### src/rtl/f32div_seq.sv
// ----------------------------------------------------------------------------
// f32div_seq
// Sequential IEEE-754 binary32 divider, out = x / y.
// A radix-2 restoring divider produces one quotient bit per cycle. Subnormal
// inputs count as zero, subnormal results flush to zero, rounding is
// round-to-nearest-even, and every NaN result is the canonical 0x7FC00000.
// Latency from accept to out_valid is a fixed 27 cycles. Special cases also
// run all iterations, so latency does not depend on the data.
//
// Ports
//   clk        rising-edge clock
//   rst        asynchronous, active-high reset
//   in_valid   x and y are presented
//   in_ready   block can accept operands (high only in IDLE)
//   x, y       dividend and divisor, binary32
//   out_valid  out holds a valid quotient (high only in DONE)
//   out_ready  consumer takes out
//   out        quotient, binary32; keeps its last value until the next result
// ----------------------------------------------------------------------------
module f32div_seq (
    input  logic        clk,
    input  logic        rst,
    input  logic        in_valid,
    output logic        in_ready,
    input  logic [31:0] x,
    input  logic [31:0] y,
    output logic        out_valid,
    input  logic        out_ready,
    output logic [31:0] out
);

    typedef enum logic [1:0] {IDLE, DIV, RND, DONE} state_t;

    state_t             state;
    logic        [4:0]  cnt;
    logic        [25:0] r;
    logic        [25:0] q;
    logic        [23:0] my_r;
    logic signed [9:0]  e_r;
    logic               sign_r;
    logic               spec_r;
    logic        [31:0] spec_val;

    // Operand decode. An exponent field of zero counts as zero.
    logic x_zero, y_zero, x_inf, y_inf, x_nan, y_nan, sign_in;
    logic in_nan, in_inf, in_zero;
    logic [31:0] in_spec_val;

    assign x_zero  = (x[30:23] == 8'd0);
    assign y_zero  = (y[30:23] == 8'd0);
    assign x_inf   = (x[30:23] == 8'hFF) && (x[22:0] == 23'd0);
    assign y_inf   = (y[30:23] == 8'hFF) && (y[22:0] == 23'd0);
    assign x_nan   = (x[30:23] == 8'hFF) && (x[22:0] != 23'd0);
    assign y_nan   = (y[30:23] == 8'hFF) && (y[22:0] != 23'd0);
    assign sign_in = x[31] ^ y[31];

    // The checks are ordered by priority: invalid, then infinite, then zero.
    assign in_nan  = x_nan | y_nan | (x_inf & y_inf) | (x_zero & y_zero);
    assign in_inf  = x_inf | y_zero;
    assign in_zero = x_zero | y_inf;

    always_comb begin
        // NOTE: a default assignment on every path of always_comb prevents latch inference.
        in_spec_val = {sign_in, 31'd0};
        if (in_nan)
            in_spec_val = 32'h7FC0_0000;
        else if (in_inf)
            in_spec_val = {sign_in, 31'h7F80_0000};
    end

    // One restoring step: subtract the divisor when it fits, then shift.
    logic        r_ge;
    logic [25:0] r_sel;
    assign r_ge  = (r >= {2'b00, my_r});
    assign r_sel = r_ge ? (r - {2'b00, my_r}) : r;

    // Normalise and round, using the finished q, r and e.
    logic        [23:0] m_n;
    logic               guard, sticky, rnd_up;
    logic signed [9:0]  e_n, e_f;
    logic        [24:0] m_inc;
    logic        [23:0] m_f;
    logic        [31:0] result;

    always_comb begin
        m_n    = q[24:1];
        guard  = q[0];
        sticky = (r != 26'd0);
        e_n    = e_r - 10'sd1;
        // The quotient lies in [0.5, 2). q[25] set means it is already in [1, 2).
        if (q[25]) begin
            m_n    = q[25:2];
            guard  = q[1];
            sticky = q[0] | (r != 26'd0);
            e_n    = e_r;
        end
        rnd_up = guard & (sticky | m_n[0]);
        m_inc  = {1'b0, m_n} + {24'd0, rnd_up};
        m_f    = m_inc[23:0];
        e_f    = e_n;
        if (m_inc[24]) begin
            m_f = 24'h80_0000;
            e_f = e_n + 10'sd1;
        end
        if (spec_r)
            result = spec_val;
        else if (e_f >= 10'sd255)
            result = {sign_r, 31'h7F80_0000};
        else if (e_f <= 10'sd0)
            result = {sign_r, 31'd0};
        else
            result = {sign_r, e_f[7:0], m_f[22:0]};
    end

    always_ff @(posedge clk or posedge rst) begin
        if (rst) begin
            state     <= IDLE;
            in_ready  <= 1'b1;
            out_valid <= 1'b0;
            out       <= 32'd0;
            cnt       <= 5'd0;
            r         <= 26'd0;
            q         <= 26'd0;
            my_r      <= 24'd0;
            e_r       <= 10'sd0;
            sign_r    <= 1'b0;
            spec_r    <= 1'b0;
            spec_val  <= 32'd0;
        end else begin
            // NOTE: non-blocking assignments let every register here sample pre-edge values.
            case (state)
                IDLE: begin
                    if (in_valid) begin
                        state    <= DIV;
                        in_ready <= 1'b0;
                        cnt      <= 5'd0;
                        r        <= {2'b01, x[22:0]};
                        my_r     <= {1'b1, y[22:0]};
                        q        <= 26'd0;
                        e_r      <= $signed({2'b00, x[30:23]}) - $signed({2'b00, y[30:23]})
                                    + 10'sd127;
                        sign_r   <= sign_in;
                        spec_r   <= in_nan | in_inf | in_zero;
                        spec_val <= in_spec_val;
                    end
                end
                DIV: begin
                    r   <= {r_sel[24:0], 1'b0};
                    q   <= {q[24:0], r_ge};
                    cnt <= cnt + 5'd1;
                    if (cnt == 5'd25)
                        state <= RND;
                end
                RND: begin
                    out       <= result;
                    out_valid <= 1'b1;
                    state     <= DONE;
                end
                DONE: begin
                    if (out_ready) begin
                        out_valid <= 1'b0;
                        in_ready  <= 1'b1;
                        state     <= IDLE;
                    end
                end
                default: state <= IDLE;
            endcase
        end
    end

endmodule

### config.mk
export PLATFORM = ihp-sg13g2
export DESIGN_NAME = f32div_seq
export DESIGN_NICKNAME = d
export VERILOG_FILES = /design/src/rtl/f32div_seq.sv
export SDC_FILE = /design/constraint.sdc
export NUM_CORES = 1
export LEC_CHECK = 0
export BUFFER_PORTS_ARGS = -buffer_cell sg13g2_buf_2
export CAP_MARGIN = 10
export CORE_UTILIZATION = 35
export CTS_CLUSTER_DIAMETER = 60
export DETAILED_ROUTE_END_ITERATION = 6
export GPL_ROUTABILITY_DRIVEN = 0
export GPL_TIMING_DRIVEN = 0
export SLEW_MARGIN = 0
export SYNTH_ARGS = -nofsm -noshare
export SYNTH_HDL_FRONTEND = slang
export SYNTH_SLANG_ARGS = --single-unit
### constraint.sdc
create_clock -name clk -period 9.2 [get_ports clk]
set_input_delay 1.38 -clock clk [delete_from_list [all_inputs] [get_ports clk]]
set_output_delay 1.38 -clock clk [all_outputs]
set_load 0.01 [all_outputs]
### After elaboration in Yosys (flattened, before gate mapping)

Cells that the tools add are included.

* equality and inequality tests: 9
* mux-type cells: 27
* magnitude comparators: 3
* bitwise operators: 13
* reductions and logical operators: 20
* $add $sub $neg: 7

Operators with widths (count)
* $pmux W26 S2: 2
* $mux W31: 3
* $mux W32: 2
* $mux W26: 2
* $logic_not A23 Y1: 2
* $reduce_bool A23 Y1: 2
* $ge A26 B24 Y1: 1
* $reduce_bool A26 Y1: 1
* $add A24 B1 Y25: 1
* $mux W25: 1
* $sub A25 B24 Y25: 1
* $mux W24: 1
* $mux W23: 1
* $mux W10: 2
* $eq A8 B8 Y1 const B: 2
* $logic_not A8 Y1: 2
* $add A10 B2 Y10 const B: 1
* $add A9 B8 Y10 const B: 1
* $ge A10 B9 Y1 const B: 1
* $le A10 B1 Y1 const B: 1
* $pmux W5 S2: 1
* $sub A10 B2 Y10 const B: 1
* $or A1 B1 Y1: 9
* $sub A8 B8 Y9: 1
* other kinds (17): 37

* output and inout port bits: 34
* input bits: 68
* word-level logic and storage cells: 91
* register bits: 161

### Longest topological paths before layout

Gate-level depths: netlist of the first run.

* depth in word-level cells: 11
* gate-level depth with buffers: 17
* depth with buffers taken out: 11

### Least setup slack after synthesis of the first run

Ideal clock, no wire load.

* kind: input-to-reg
* start point: input port y[24]
* end point: register e_r[8]
* library setup time: 122 ps
* stages on the path: 12
* slack: 6371 ps
* arrival: 2707 ps
* path through: buf_1 > nand2_1 > o21ai_1 > nand3_1 > a21oi_1 > o21ai_1 > a21oi_1 > mux2_1 > nor2_1 > or4_1 > nand3_1 > mux2_1

* word-level cells in the longest chain between the ends: 2

Ends and longest elaborated chain
* start: declaration: line 26 `input logic [31:0] y,`
* $sub A8 B8 Y9: line 140 `e_r <= $signed({2'b00, x[30:23]}) - $signed({2'b00, y[30:23]})`
* $add A9 B8 Y10: line 141 `+ 10'sd127;`
* end signal: assignment: line 140
* end: declaration: line 39 `logic signed [9:0] e_r;`

Every way passes these cells.
A chain may end at the register's enable or synchronous reset.

### Worst setup path after layout of the first run

* start point: register q[25]
* end point: register out[22]

* word-level cells in the longest chain between the ends: 9
* elaborated cells between the ends (all ways): 15
* those cells by class: 2 x add/sub; 2 x order compare; 9 x mux; 2 x bitwise

Ends and longest elaborated chain
* start: declaration: line 37 `logic [25:0] q;`
* start signal: assignment: line 149 `q <= {q[24:0], r_ge};`
* $mux W1 / $mux W24 (equally long branches): line 91 `if (q[25]) begin`
* $or A1 B1 Y1: line 97 `rnd_up = guard & (sticky | m_n[0]);`
* $and A1 B1 Y1: line 97
* $add A24 B1 Y25: line 98 `m_inc = {1'b0, m_n} + {24'd0, rnd_up};`
* $mux W10: line 101 `if (m_inc[24]) begin`
* $le A10 B1 Y1: line 109 `else if (e_f <= 10'sd0)`
* $mux W31: line 109
* $mux W31 *: line 107 `else if (e_f >= 10'sd255)`
* $mux W32 *: line 105 `if (spec_r)`
* end signal: assignment: line 155 `out <= result;`
* end: declaration: line 29 `output logic [31:0] out`

Every way passes the cells marked *; elsewhere a longest branch is shown, timed or not.

==> results.yml, run 1 <==
setup_path:
  critical_path.cell_chain: "buf_16, mux2_2, and4_1, buf_8, buf_1, and4_1, buf_2, mux2_1, and2_1, nor4_1, a21oi_1, o21ai_1, a21o_1, or4_1, buf_2, buf_4, buf_1, o21ai_1"
  path_class: "reg -> reg"
  path_buf_inv: 7
  crit-reg2reg-launch: "q[25]$_DFFE_PP0P_"
  cpPeakStageDelay_ns: 0.22
  crit_arrival_ns: 2.99
  worstPathRequired_ns: 9.44
  cp_max_fo: 8
  critPathSlowestCell: "and4_1"
  reg2regPathDepth: 18
  cp-end-kind: "register"
  r2r_slack_ns: 6.45
  worstSetupStartpointType: "register"
  r2r-end: "out[22]$_DFFE_PP0P_"
  crit_family: "buffers and inverters"
die:
  dieHeight_um: 253
  rows: 57
  ios: 102
  die_w_um: 253
  tap_cells: 0
  start_util: 0.354
  core_area_um2: 46700
  die-area_um2: 63800
synthesis:
  ys_warn_count: 1
  postSynthCellCount: 1149
  synth_top_cell_by_area: "dfrbpq_1"
  synth_fp_nets: 1217
  synth-seq-cells: 132
  synth_area_um2: 16600
  seq_area_frac_synth: 0.391
  synth_top_area_frac: 0.391
  synthTopCellsByArea: "dfrbpq_1 39%, o21ai_1 6.1%, a21oi_1 5.6%, xnor2_1 5.0%, nand2_1 4.7%"
  synth_top_flop_cell: "dfrbpq_1"
  yosysUniqueCellTypes: 36
  avgSynthCellArea_um2: 14.4
timing:
  hold_viol: 0
  fin_crit_sh: 0.299
  finalSetupViolations: 0
  finalClockSkew_ns: 0.0123
  setup-tns-final_ns: 0
  hold_slack_ns: 0.279
  max_freq_mhz: 364
  maxSlewViolCount: 0
  fanout_violations: 1
  rsz0062_at_grt: "false"
  min_period_ns: 2.75
  worst_pin_slew_ns: 0.397
  max_slew_margin: 0.842
grt:
  grt_max_degree: 17
  antenna_found_initial: 0
  grt_pass1_vias: 8760
  grt.total_usage: 0.0807
  grt_pass1_wl_um: 60500
  overflow: 0
finish:
  nets: 1438
  fin_area_um2: 19500
  fin_util: 0.417
  multi_input_area_um2: 8530
  fillerInstances: 2880
  final_layout_size_suffix_gt1_frac: 0.145
  seq_area_um2: 6470
  diodes: 0
  areaGrowthSynthToFinish_pct: 17.7
placement:
  dp_hpwl_um: 31100
  port_buffers: 97
  place_area_um2: 18000
power_and_ir_drop:
  p_per_area_nw_per_um2: 174
  p_leak_nw: 1820
  vdd.ir_drop.worst_mv: 3.21
clock_network:
  hold_buffers: 0
  clk_pin_slew_ns: 0.02
  cts_tree: "built"
  postCtsSetupBuffers: 0
  clock_sinks: 132
  htreeDepth: 5
  cts_buffer_depth: 3
  cts_root_buf: "buf_8"
  worstSkewPairLatency_ns: 0.37
  cts_resized: 0
  cts_made_buffers: 49
worst_hold_path:
  hold_start: "out[13]$_DFFE_PP0P_"
  hold_end: "out[13]$_DFFE_PP0P_"
  hold_path_class: "reg -> reg"
  whs_path_depth: 2
routing:
  drcViolationCount: 0
  drtIter0Drc: 486
  wl_per_cell_um: 28.8
  wl_um: 39600
  drt_pass1_iterations: 5
  vias_per_cell: 6.46
  num_vias: 8865
  ant_nets: 0
  wl_metal3_um: 17800
  wirelength_metal2_um: 19900
  wl_metal4_um: 1800
flow_run:
  drv_cap: 0
outcome:
  violations: "fanout limit"
  outcome: "complete, but fails checks"
## report_power, final
group | switching [mW] | internal, mW
logic | 0.821 | 0.627
registers | 0.0919 | 1.11
clock network | 0.221 | 0.516
## cell usage in the layout (no fill, tap or decap), types with 2 or more instances in the layout
cell type,Yosys,layout
buf_1,74,147
dfrbpq_1,132,132
buf_2,19,116
o21ai_1,111,111
nand2_1,108,108
a21oi_1,102,102
inv_1,76,80
xnor2_1,57,57
nor2_1,56,56
a22oi_1,46,46
nand2b_1,42,42
buf_8,7,40
nor2b_1,35,35
mux2_1,34,34
nor3_1,30,30
a221oi_1,28,28
a21o_1,27,27
xor2_1,26,26
nor4_1,24,24
nand3_1,22,22
nand4_1,21,21
buf_16,1,17
buf_4,16,16
and2_1,15,15
and3_1,9,9
or2_1,8,8
and4_1,7,7
nand3b_1,3,3
mux2_2,2,2
nor4_2,2,2
or4_1,2,2
nor2b_2,2,2
a21oi_2,2,2
## per-stage QoR
step / setup WS (ns) / instances / power, mW
2_1_floorplan: 5.36 / 1149 / 2.25
6_report: 6.45 / 1372 / 3.39
3_5_place_dp: 6.16 / 1319 / 2.64
4_1_cts: 6.45 / 1372 / 3.38
3_3_place_gp: 4.30 / 1246 / 2.56
5_1_grt: 6.25 / 1372 / 3.58
## layout make-up
cell class	count	share of cell area
clock inverters	4	0.00112
repair buffers	170	0.0723
clock buffers	49	0.0772
plain buffers	117	0.0591
flip-flops and latches	132	0.332
multi-input cells	824	0.437
inverters	76	0.0212
## synth_stat cells (2+ instances only)
cell type	number
buf_4	16
xor2_1	26
nand3_1	22
a221oi_1	28
buf_8	7
a22oi_1	46
nor2_1	56
a21oi_1	102
and3_1	9
and4_1	7
or4_1	2
inv_1	76
nor3_1	30
mux2_2	2
nand4_1	21
and2_1	15
mux2_1	34
nor2b_1	35
buf_2	19
nor4_1	24
o21ai_1	111
nand3b_1	3
a21o_1	27
or2_1	8
buf_1	74
nor4_2	2
dfrbpq_1	132
nand2b_1	42
nand2_1	108
xnor2_1	57
nor2b_2	2
a21oi_2	2
## worst max path at each step
stage	start	to	slack, ns	cells after the start
final	q[25]$_DFFE_PP0P_	out[22]$_DFFE_PP0P_	6.45	18
after global routing	q[25]$_DFFE_PP0P_	out[22]$_DFFE_PP0P_	6.25	18
after CTS	q[25]$_DFFE_PP0P_	out[22]$_DFFE_PP0P_	6.45	18
after detailed placement	y[24]	e_r[7]$_DFFE_PP0P_	6.16	12
after global placement	rst	my_r[12]$_DFFE_PP0P_	4.30	2
after floorplan	rst	cnt[0]$_DFFE_PP0P_	5.36	1
## worst reg2reg max path, stage delays in order (launching register included)
cell	delay [ns]
dfrbpq_1	0.20
buf_16	0.09
mux2_2	0.15
and4_1	0.18
buf_8	0.08
buf_1	0.16
and4_1	0.22
buf_2	0.14
mux2_1	0.18
and2_1	0.08
nor4_1	0.13
a21oi_1	0.12
o21ai_1	0.10
a21o_1	0.14
or4_1	0.10
buf_2	0.12
buf_4	0.13
buf_1	0.20
o21ai_1	0.11
## layer usage
metal   track usage  up-vias  part of all wire
Metal1            -     4503                 -
Metal4      0.00264        2             0.045
Metal3        0.131      258              0.45
Metal5            0        -           0.00051
Metal2        0.197     4102              0.50
## flip-flops by register name (all words and copies together) (netlist names)
name,count
out,32
out_valid,1
q,26
state,2
r,26
spec_r,1
in_ready,1
e_r,10
my_r,24
spec_val,3
sign_r,1
cnt,5
## kinds of logic after synthesis
logic type / count (synthesis) / share of synthesized area
multiplexers: 36 / 0.0397
AO/OA/AOI/OAI: 317 / 0.195
XOR/XNOR: 83 / 0.0728
buffers and inverters: 193 / 0.0946
AND/OR/NAND/NOR: 388 / 0.208
flip-flops: 132 / 0.391
No activity file was read; power rests on OpenSTA's default activity.
==> inputs of run 2 (changes only) <==
- ABC_AREA: not set -> 1
- clock period: 9.2 -> 2.46 ns (I/O delays scaled with it)
==> results.yml, run 2 <==
setup_path:
  critPathSlowestCell: "dfrbpq_2"
  worstPathRequired_ns: 2.71
  crit_family: "simple AND/OR/NAND/NOR gates"
  cp-end-kind: "register"
  r2r_slack_ns: -0.58
  cp_max_fo: 6
  crit_arrival_ns: 3.29
  r2r-end: "out[2]$_DFFE_PP0P_"
  reg2regPathDepth: 30
  crit-reg2reg-launch: "q[25]$_DFFE_PP0P_"
  path_class: "reg -> reg"
  cpPeakStageDelay_ns: 0.20
  path_buf_inv: 9
  worstSetupStartpointType: "register"
  crit_top_cell: "nand2_2"
clock_network:
  worstSkewPairLatency_ns: 0.38
  htreeDepth: 5
  cts_root_buf: "buf_8"
  cts_tree: "built"
  clk_pin_slew_ns: 0.02
  cts_buffer_depth: 3
  clock_sinks: 132
  cts_made_buffers: 49
worst_hold_path:
  hold_path_class: "in -> reg"
  hold_end: "my_r[16]$_DFFE_PP0P_"
  hold_start: "y[16]"
  whs_path_depth: 3
grt:
  grt_pass1_wl_um: 54200
  antenna_found_initial: 0
  grt.total_usage: 0.0780
  grt_max_degree: 17
  grt_pass1_vias: 8432
  overflow: 0
synthesis:
  synth_area_um2: 15400
  synth_top_cell_by_area: "dfrbpq_1"
  synth-seq-cells: 132
  synth_top_flop_cell: "dfrbpq_1"
  postSynthCellCount: 1163
  ys_top_cells_by_count: "199 x nand2_1, 153 x inv_1, 133 x o21ai_1, 132 x dfrbpq_1, 121 x a21oi_1"
  synth_top_area_frac: 0.421
  ys_warn_count: 1
  avgSynthCellArea_um2: 13.2
  synthTopCellsByArea: "dfrbpq_1 42%, nand2_1 9.4%, o21ai_1 7.8%, a21oi_1 7.1%, inv_1 5.4%"
  seq_area_frac_synth: 0.421
  synth_fp_nets: 1231
  yosysUniqueCellTypes: 31
  synth.most_common_cell: "nand2_1"
placement:
  dp_hpwl_um: 26400
  port_buffers: 101
timing:
  rsz0062_at_grt: "true"
  finalSetupViolations: 57
  worst_pin_slew_ns: 0.505
  fanout_violations: 1
  max_freq_mhz: 329
  min_period_ns: 3.04
  finalClockSkew_ns: 0.0179
  maxSlewViolCount: 0
  finalWorstSetupSlack_ns: -0.583
  hold_viol: 0
  hold_slack_ns: 0.171
  max_slew_margin: 0.798
  fin_crit_sh: 1.24
routing:
  wirelength_metal2_um: 19200
  wl_metal3_um: 15100
  wl_um: 35600
  ant_nets: 0
  drt_pass1_iterations: 4
  drcViolationCount: 0
  drtIter0Drc: 520
  wl_metal4_um: 1330
  wl_per_cell_um: 24.3
  num_vias: 8551
  vias_per_cell: 5.84
finish:
  final_common_cell: "nand2_1"
  largest_register_ffs: 32
  mostFrequentLayoutCells: "178 x nand2_1, 153 x inv_1, 153 x buf_1, 133 x o21ai_1"
  final_layout_size_suffix_gt1_frac: 0.188
  diodes: 0
  reg_top3: "out (32), q (26), r (26)"
  fin_util: 0.453
  regMostFlops: "out"
  areaGrowthSynthToFinish_pct: 28.2
  fillerInstances: 2684
  nets: 1531
die:
  ios: 102
  die_w_um: 245
  core_area_um2: 43500
  tap_cells: 0
  rows: 55
  dieHeight_um: 245
  start_util: 0.353
  die-area_um2: 59800
power_and_ir_drop:
  p_per_area_nw_per_um2: 628
  total_power_mw: 12.4
  vdd.ir_drop.worst_mv: 7.76
  p_leak_nw: 1610
outcome:
  violations: "fanout limit, setup timing"
  outcome: "complete, but fails checks"
flow_run:
  drv_cap: 0
==> run 2: changes by cell type in the layout (fill, tap and decap cells not counted), moves of 24 or more <==
| cell | before | now |
|---|---|---|
| a22oi_1 | 46 | 16 |
| mux2_1 | 34 | 3 |
| nor2_1 | 56 | 102 |
| nand2_1 | 108 | 178 |
| a221oi_1 | 28 | 1 |
| nand3_1 | 22 | 59 |
| a21o_1 | 27 | 3 |
| nand2_2 | 0 | 27 |
| inv_1 | 80 | 153 |
==> run 2: kinds of logic after synthesis <==
logic type | Yosys count | synth area share
xor gates and xnor gates | 68 | 0.0642
DFF | 132 | 0.421
buffers and inverters | 211 | 0.0951
and+or+nand+nor | 475 | 0.252
AOI/OAI and AO/OA | 274 | 0.165
muxes | 3 | 0.00354
==> run 2: what timing repair did <==
| action | 4_1_cts | 5_1_grt |
|---|---|---|
| gates resized for setup | 68 | 58 |
| setup endpoints to repair | 57 | 57 |
| pin swaps | 35 | 38 |
| setup buffers | 65 | 48 |
| hold buffers | 0 | 0 |
==> run 2: layout make-up <==
cell class / instances / area, um2 / share of cell area
Buffer: 46 / 646 / 0.0328
Timing Repair Buffer: 259 / 2590 / 0.131
Multi-Input combinational cell: 820 / 7610 / 0.386
Sequential cell: 132 / 6490 / 0.329
Clock buffer: 49 / 1500 / 0.0763
Clock inverter: 4 / 21.8 / 0.00110
Inverter: 155 / 858 / 0.0435
==> run 2: tightest hold or removal path, stage by stage <==
cell and delay, ns:
buf_2 0.06, nand2_1 0.04, o21ai_1 0.04
==> run 2: layer usage <==
layer / share of wire / track usage / vias to the layer above
Metal4: 0.037 / 0.000731 / 0
Metal1: - / - / 4493
Metal5: 0 / 0 / -
Metal2: 0.54 / 0.196 / 3836
Metal3: 0.42 / 0.122 / 222
==> run 2: worst max-delay path by stage <==
stage	from	endpoint	slack, ns	depth (start not counted)
after floorplan	q[25]$_DFFE_PP0P_	out[13]$_DFFE_PP0P_	-0.29	25
after global placement	q[25]$_DFFE_PP0P_	out[0]$_DFFE_PP0P_	-0.84	23
after detailed placement	q[25]$_DFFE_PP0P_	out[7]$_DFFE_PP0P_	-1.52	26
after CTS	q[1]$_DFFE_PP0P_	out[0]$_DFFE_PP0P_	-0.61	30
after global routing	r[19]$_DFFE_PP0P_	out[0]$_DFFE_PP0P_	-0.79	30
final	q[25]$_DFFE_PP0P_	out[2]$_DFFE_PP0P_	-0.58	30
==> run 2: power by group <==
part	internal (mW)	switching, mW	total (mW)
sequential	4.01	0.396	4.41
combinational	2.42	2.82	5.24
clock	1.93	0.815	2.75
total	8.36	4.04	12.4
==> run 2: per-stage QoR <==
stage	setup slack [ns]	instance area (um2)	cells	setup TNS [ns]
6_report	-0.583	19700	1465	-24.96
5_1_grt	-0.795	19700	1465	-35.22
4_1_cts	-0.609	19100	1439	-17.17
3_5_place_dp	-1.52	16800	1328	-51.36
3_3_place_gp	-0.840	16300	1264	-32.60
2_1_floorplan	-0.294	15400	1163	-7.59
==> inputs of run 3 (changes only) <==
- SKIP_CTS_REPAIR_TIMING: not set -> 1
==> results.yml, run 3 (synthesized netlist as in run 2, its figures left out) <==
power_and_ir_drop:
  vdd.ir_drop.worst_mv: 15.5
  switching_share: 0.326
  net-switching-power_mw: 3.77
  p_leak_nw: 1640
  p_comb_frac: 0.389
  total_power_mw: 11.6
  pwr-share-seq: 0.375
  clock_power_share: 0.237
  internal-power_mw: 7.79
  p_per_area_nw_per_um2: 612
timing:
  fanout_violations: 1
  finalClockSkew_ns: 0.00737
  maxSlewViolCount: 0
  min_period_ns: 3.34
  fin_crit_sh: 1.36
  finalSetupViolations: 57
  max_freq_mhz: 299
  rsz0062_at_grt: "true"
  finalWorstSetupSlack_ns: -0.883
  worst_pin_slew_ns: 0.510
  max_slew_margin: 0.796
  hold_viol: 0
  hold_slack_ns: 0.169
routing:
  wl_per_cell_um: 23.9
  drtIter0Drc: 431
  vias_per_cell: 5.87
  drt_pass1_iterations: 5
  drcViolationCount: 0
  highest_layer: "Metal5"
  wirelength_metal2_um: 18100
  ant_nets: 0
  wl_um: 34200
  wl_metal4_um: 1160
  wl_metal3_um: 14800
  num_vias: 8395
worst_hold_path:
  hold_start: "y[7]"
  hold_path_class: "in -> reg"
  hold_end: "my_r[7]$_DFFE_PP0P_"
  whs_path_depth: 3
outcome:
  outcome: "complete, but fails checks"
  violations: "fanout limit, setup timing"
grt:
  grt_pass1_wl_um: 51800
  grt_pass1_vias: 8131
  overflow: 0
  grt_max_degree: 17
  antenna_found_initial: 0
  grt.total_usage: 0.0744
setup_path:
  worstPathRequired_ns: 2.70
  crit_family: "simple AND/OR/NAND/NOR gates"
  cp_max_fo: 8
  crit_arrival_ns: 3.58
  path_buf_inv: 7
  cpPeakStageDelay_ns: 0.24
  worstSetupStartpointType: "register"
  critPathSlowestCell: "nand4_1"
  r2r_slack_ns: -0.88
  r2r-end: "out[10]$_DFFE_PP0P_"
  reg2regPathDepth: 26
  cp-end-kind: "register"
  path_class: "reg -> reg"
  crit-reg2reg-launch: "q[1]$_DFFE_PP0P_"
finish:
  largest_register_ffs: 32
  diodes: 0
  fillerInstances: 2718
  regMostFlops: "out"
  reg_top3: "out (32), q (26), r (26)"
  final_layout_size_suffix_gt1_frac: 0.163
  fin_util: 0.434
  nets: 1496
  seq_area_um2: 6480
  areaGrowthSynthToFinish_pct: 22.9
  fin_area_um2: 18900
  multi_input_area_um2: 7520
  mostFrequentLayoutCells: "182 x nand2_1, 154 x inv_1, 133 x o21ai_1, 132 x buf_1, 127 x dfrbpq_1"
  final_common_cell: "nand2_1"
die:
  die_w_um: 245
  dieHeight_um: 245
  ios: 102
  start_util: 0.353
  rows: 55
  tap_cells: 0
  core_area_um2: 43500
  die-area_um2: 59800
clock_network:
  clk_pin_slew_ns: 0.03
  worstSkewPairLatency_ns: 0.37
  cts_made_buffers: 49
  cts_buffer_depth: 3
  clock_sinks: 132
  cts_tree: "built"
  htreeDepth: 5
  cts_root_buf: "buf_8"
placement:
  place_area_um2: 16800
  dp_hpwl_um: 26400
  port_buffers: 101
flow_run:
  drv_cap: 0
-- run 3: cell count changes in the layout (fill, tap and decap cells not counted), moves of 3 or more --
cell / previous run / this run
nand2_2: 27 / 23
dfrbpq_1: 119 / 127
a21oi_2: 11 / 0
nand2_1: 178 / 182
buf_8: 44 / 41
a21oi_1: 110 / 121
dfrbpq_2: 13 / 5
buf_16: 31 / 20
buf_1: 153 / 132
-- run 3: routing by layer --
metal	global-route usage	vias up
Metal5	0	-
Metal4	0	2
Metal3	0.121	205
Metal2	0.182	3768
Metal1	-	4420
-- run 3: worst max-delay path by stage --
| stage | cells after the start | start | slack [ns] | endpoint |
|---|---|---|---|---|
| 3_3_place_gp | 23 | q[25]$_DFFE_PP0P_ | -0.84 | out[0]$_DFFE_PP0P_ |
| 6_report | 26 | q[1]$_DFFE_PP0P_ | -0.88 | out[10]$_DFFE_PP0P_ |
| 4_1_cts | 26 | q[25]$_DFFE_PP0P_ | -1.55 | out[10]$_DFFE_PP0P_ |
| 3_5_place_dp | 26 | q[25]$_DFFE_PP0P_ | -1.52 | out[7]$_DFFE_PP0P_ |
| 5_1_grt | 26 | q[1]$_DFFE_PP0P_ | -1.15 | out[13]$_DFFE_PP0P_ |
| 2_1_floorplan | 25 | q[25]$_DFFE_PP0P_ | -0.29 | out[13]$_DFFE_PP0P_ |
-- run 3: per-stage QoR --
step	std cells	TNS, ns	setup slack, ns
2_1_floorplan	1163	-7.59	-0.294
3_5_place_dp	1328	-51.36	-1.52
3_3_place_gp	1264	-32.60	-0.840
5_1_grt	1430	-43.09	-1.15
4_1_cts	1381	-54.15	-1.55
6_report	1430	-29.62	-0.883
-- run 3: cell type report --
| cell class | count | area share |
|---|---|---|
| Inverter | 155 | 0.0453 |
| Timing Repair Buffer | 218 | 0.103 |
| Multi-Input combinational cell | 820 | 0.398 |
| Sequential cell | 132 | 0.343 |
| Clock inverter | 4 | 0.00115 |
| Buffer | 52 | 0.0302 |
| Clock buffer | 49 | 0.0796 |
-- run 3: worst register-to-register path: stages (launching register included) --
cell	delay [ns]
dfrbpq_2	0.19
inv_4	0.03
o21ai_1	0.17
nor2_1	0.09
nand2_2	0.04
nor2_2	0.05
nor3_2	0.11
nand4_1	0.14
buf_4	0.12
nor3_2	0.12
nand4_1	0.24
nor3_2	0.17
nand4_1	0.16
buf_4	0.12
nor3_2	0.11
nand4_1	0.17
nor3_2	0.16
nand4_1	0.21
xnor2_1	0.15
buf_4	0.14
nand2_2	0.06
nor2_2	0.11
buf_8	0.12
buf_16	0.07
buf_16	0.06
nand3_1	0.07
o21ai_1	0.05
-- run 3: power groups by stage --
stage                     logic [mW]  clock network (mW)  registers [mW]
after detailed placement        3.96                   0            4.34
after floorplan                 2.92                   0            4.28
after CTS                       3.99                2.75            4.33
after global placement          3.75                   0            4.34
final                           4.49                2.74            4.33
after global routing            5.03                2.87            4.40
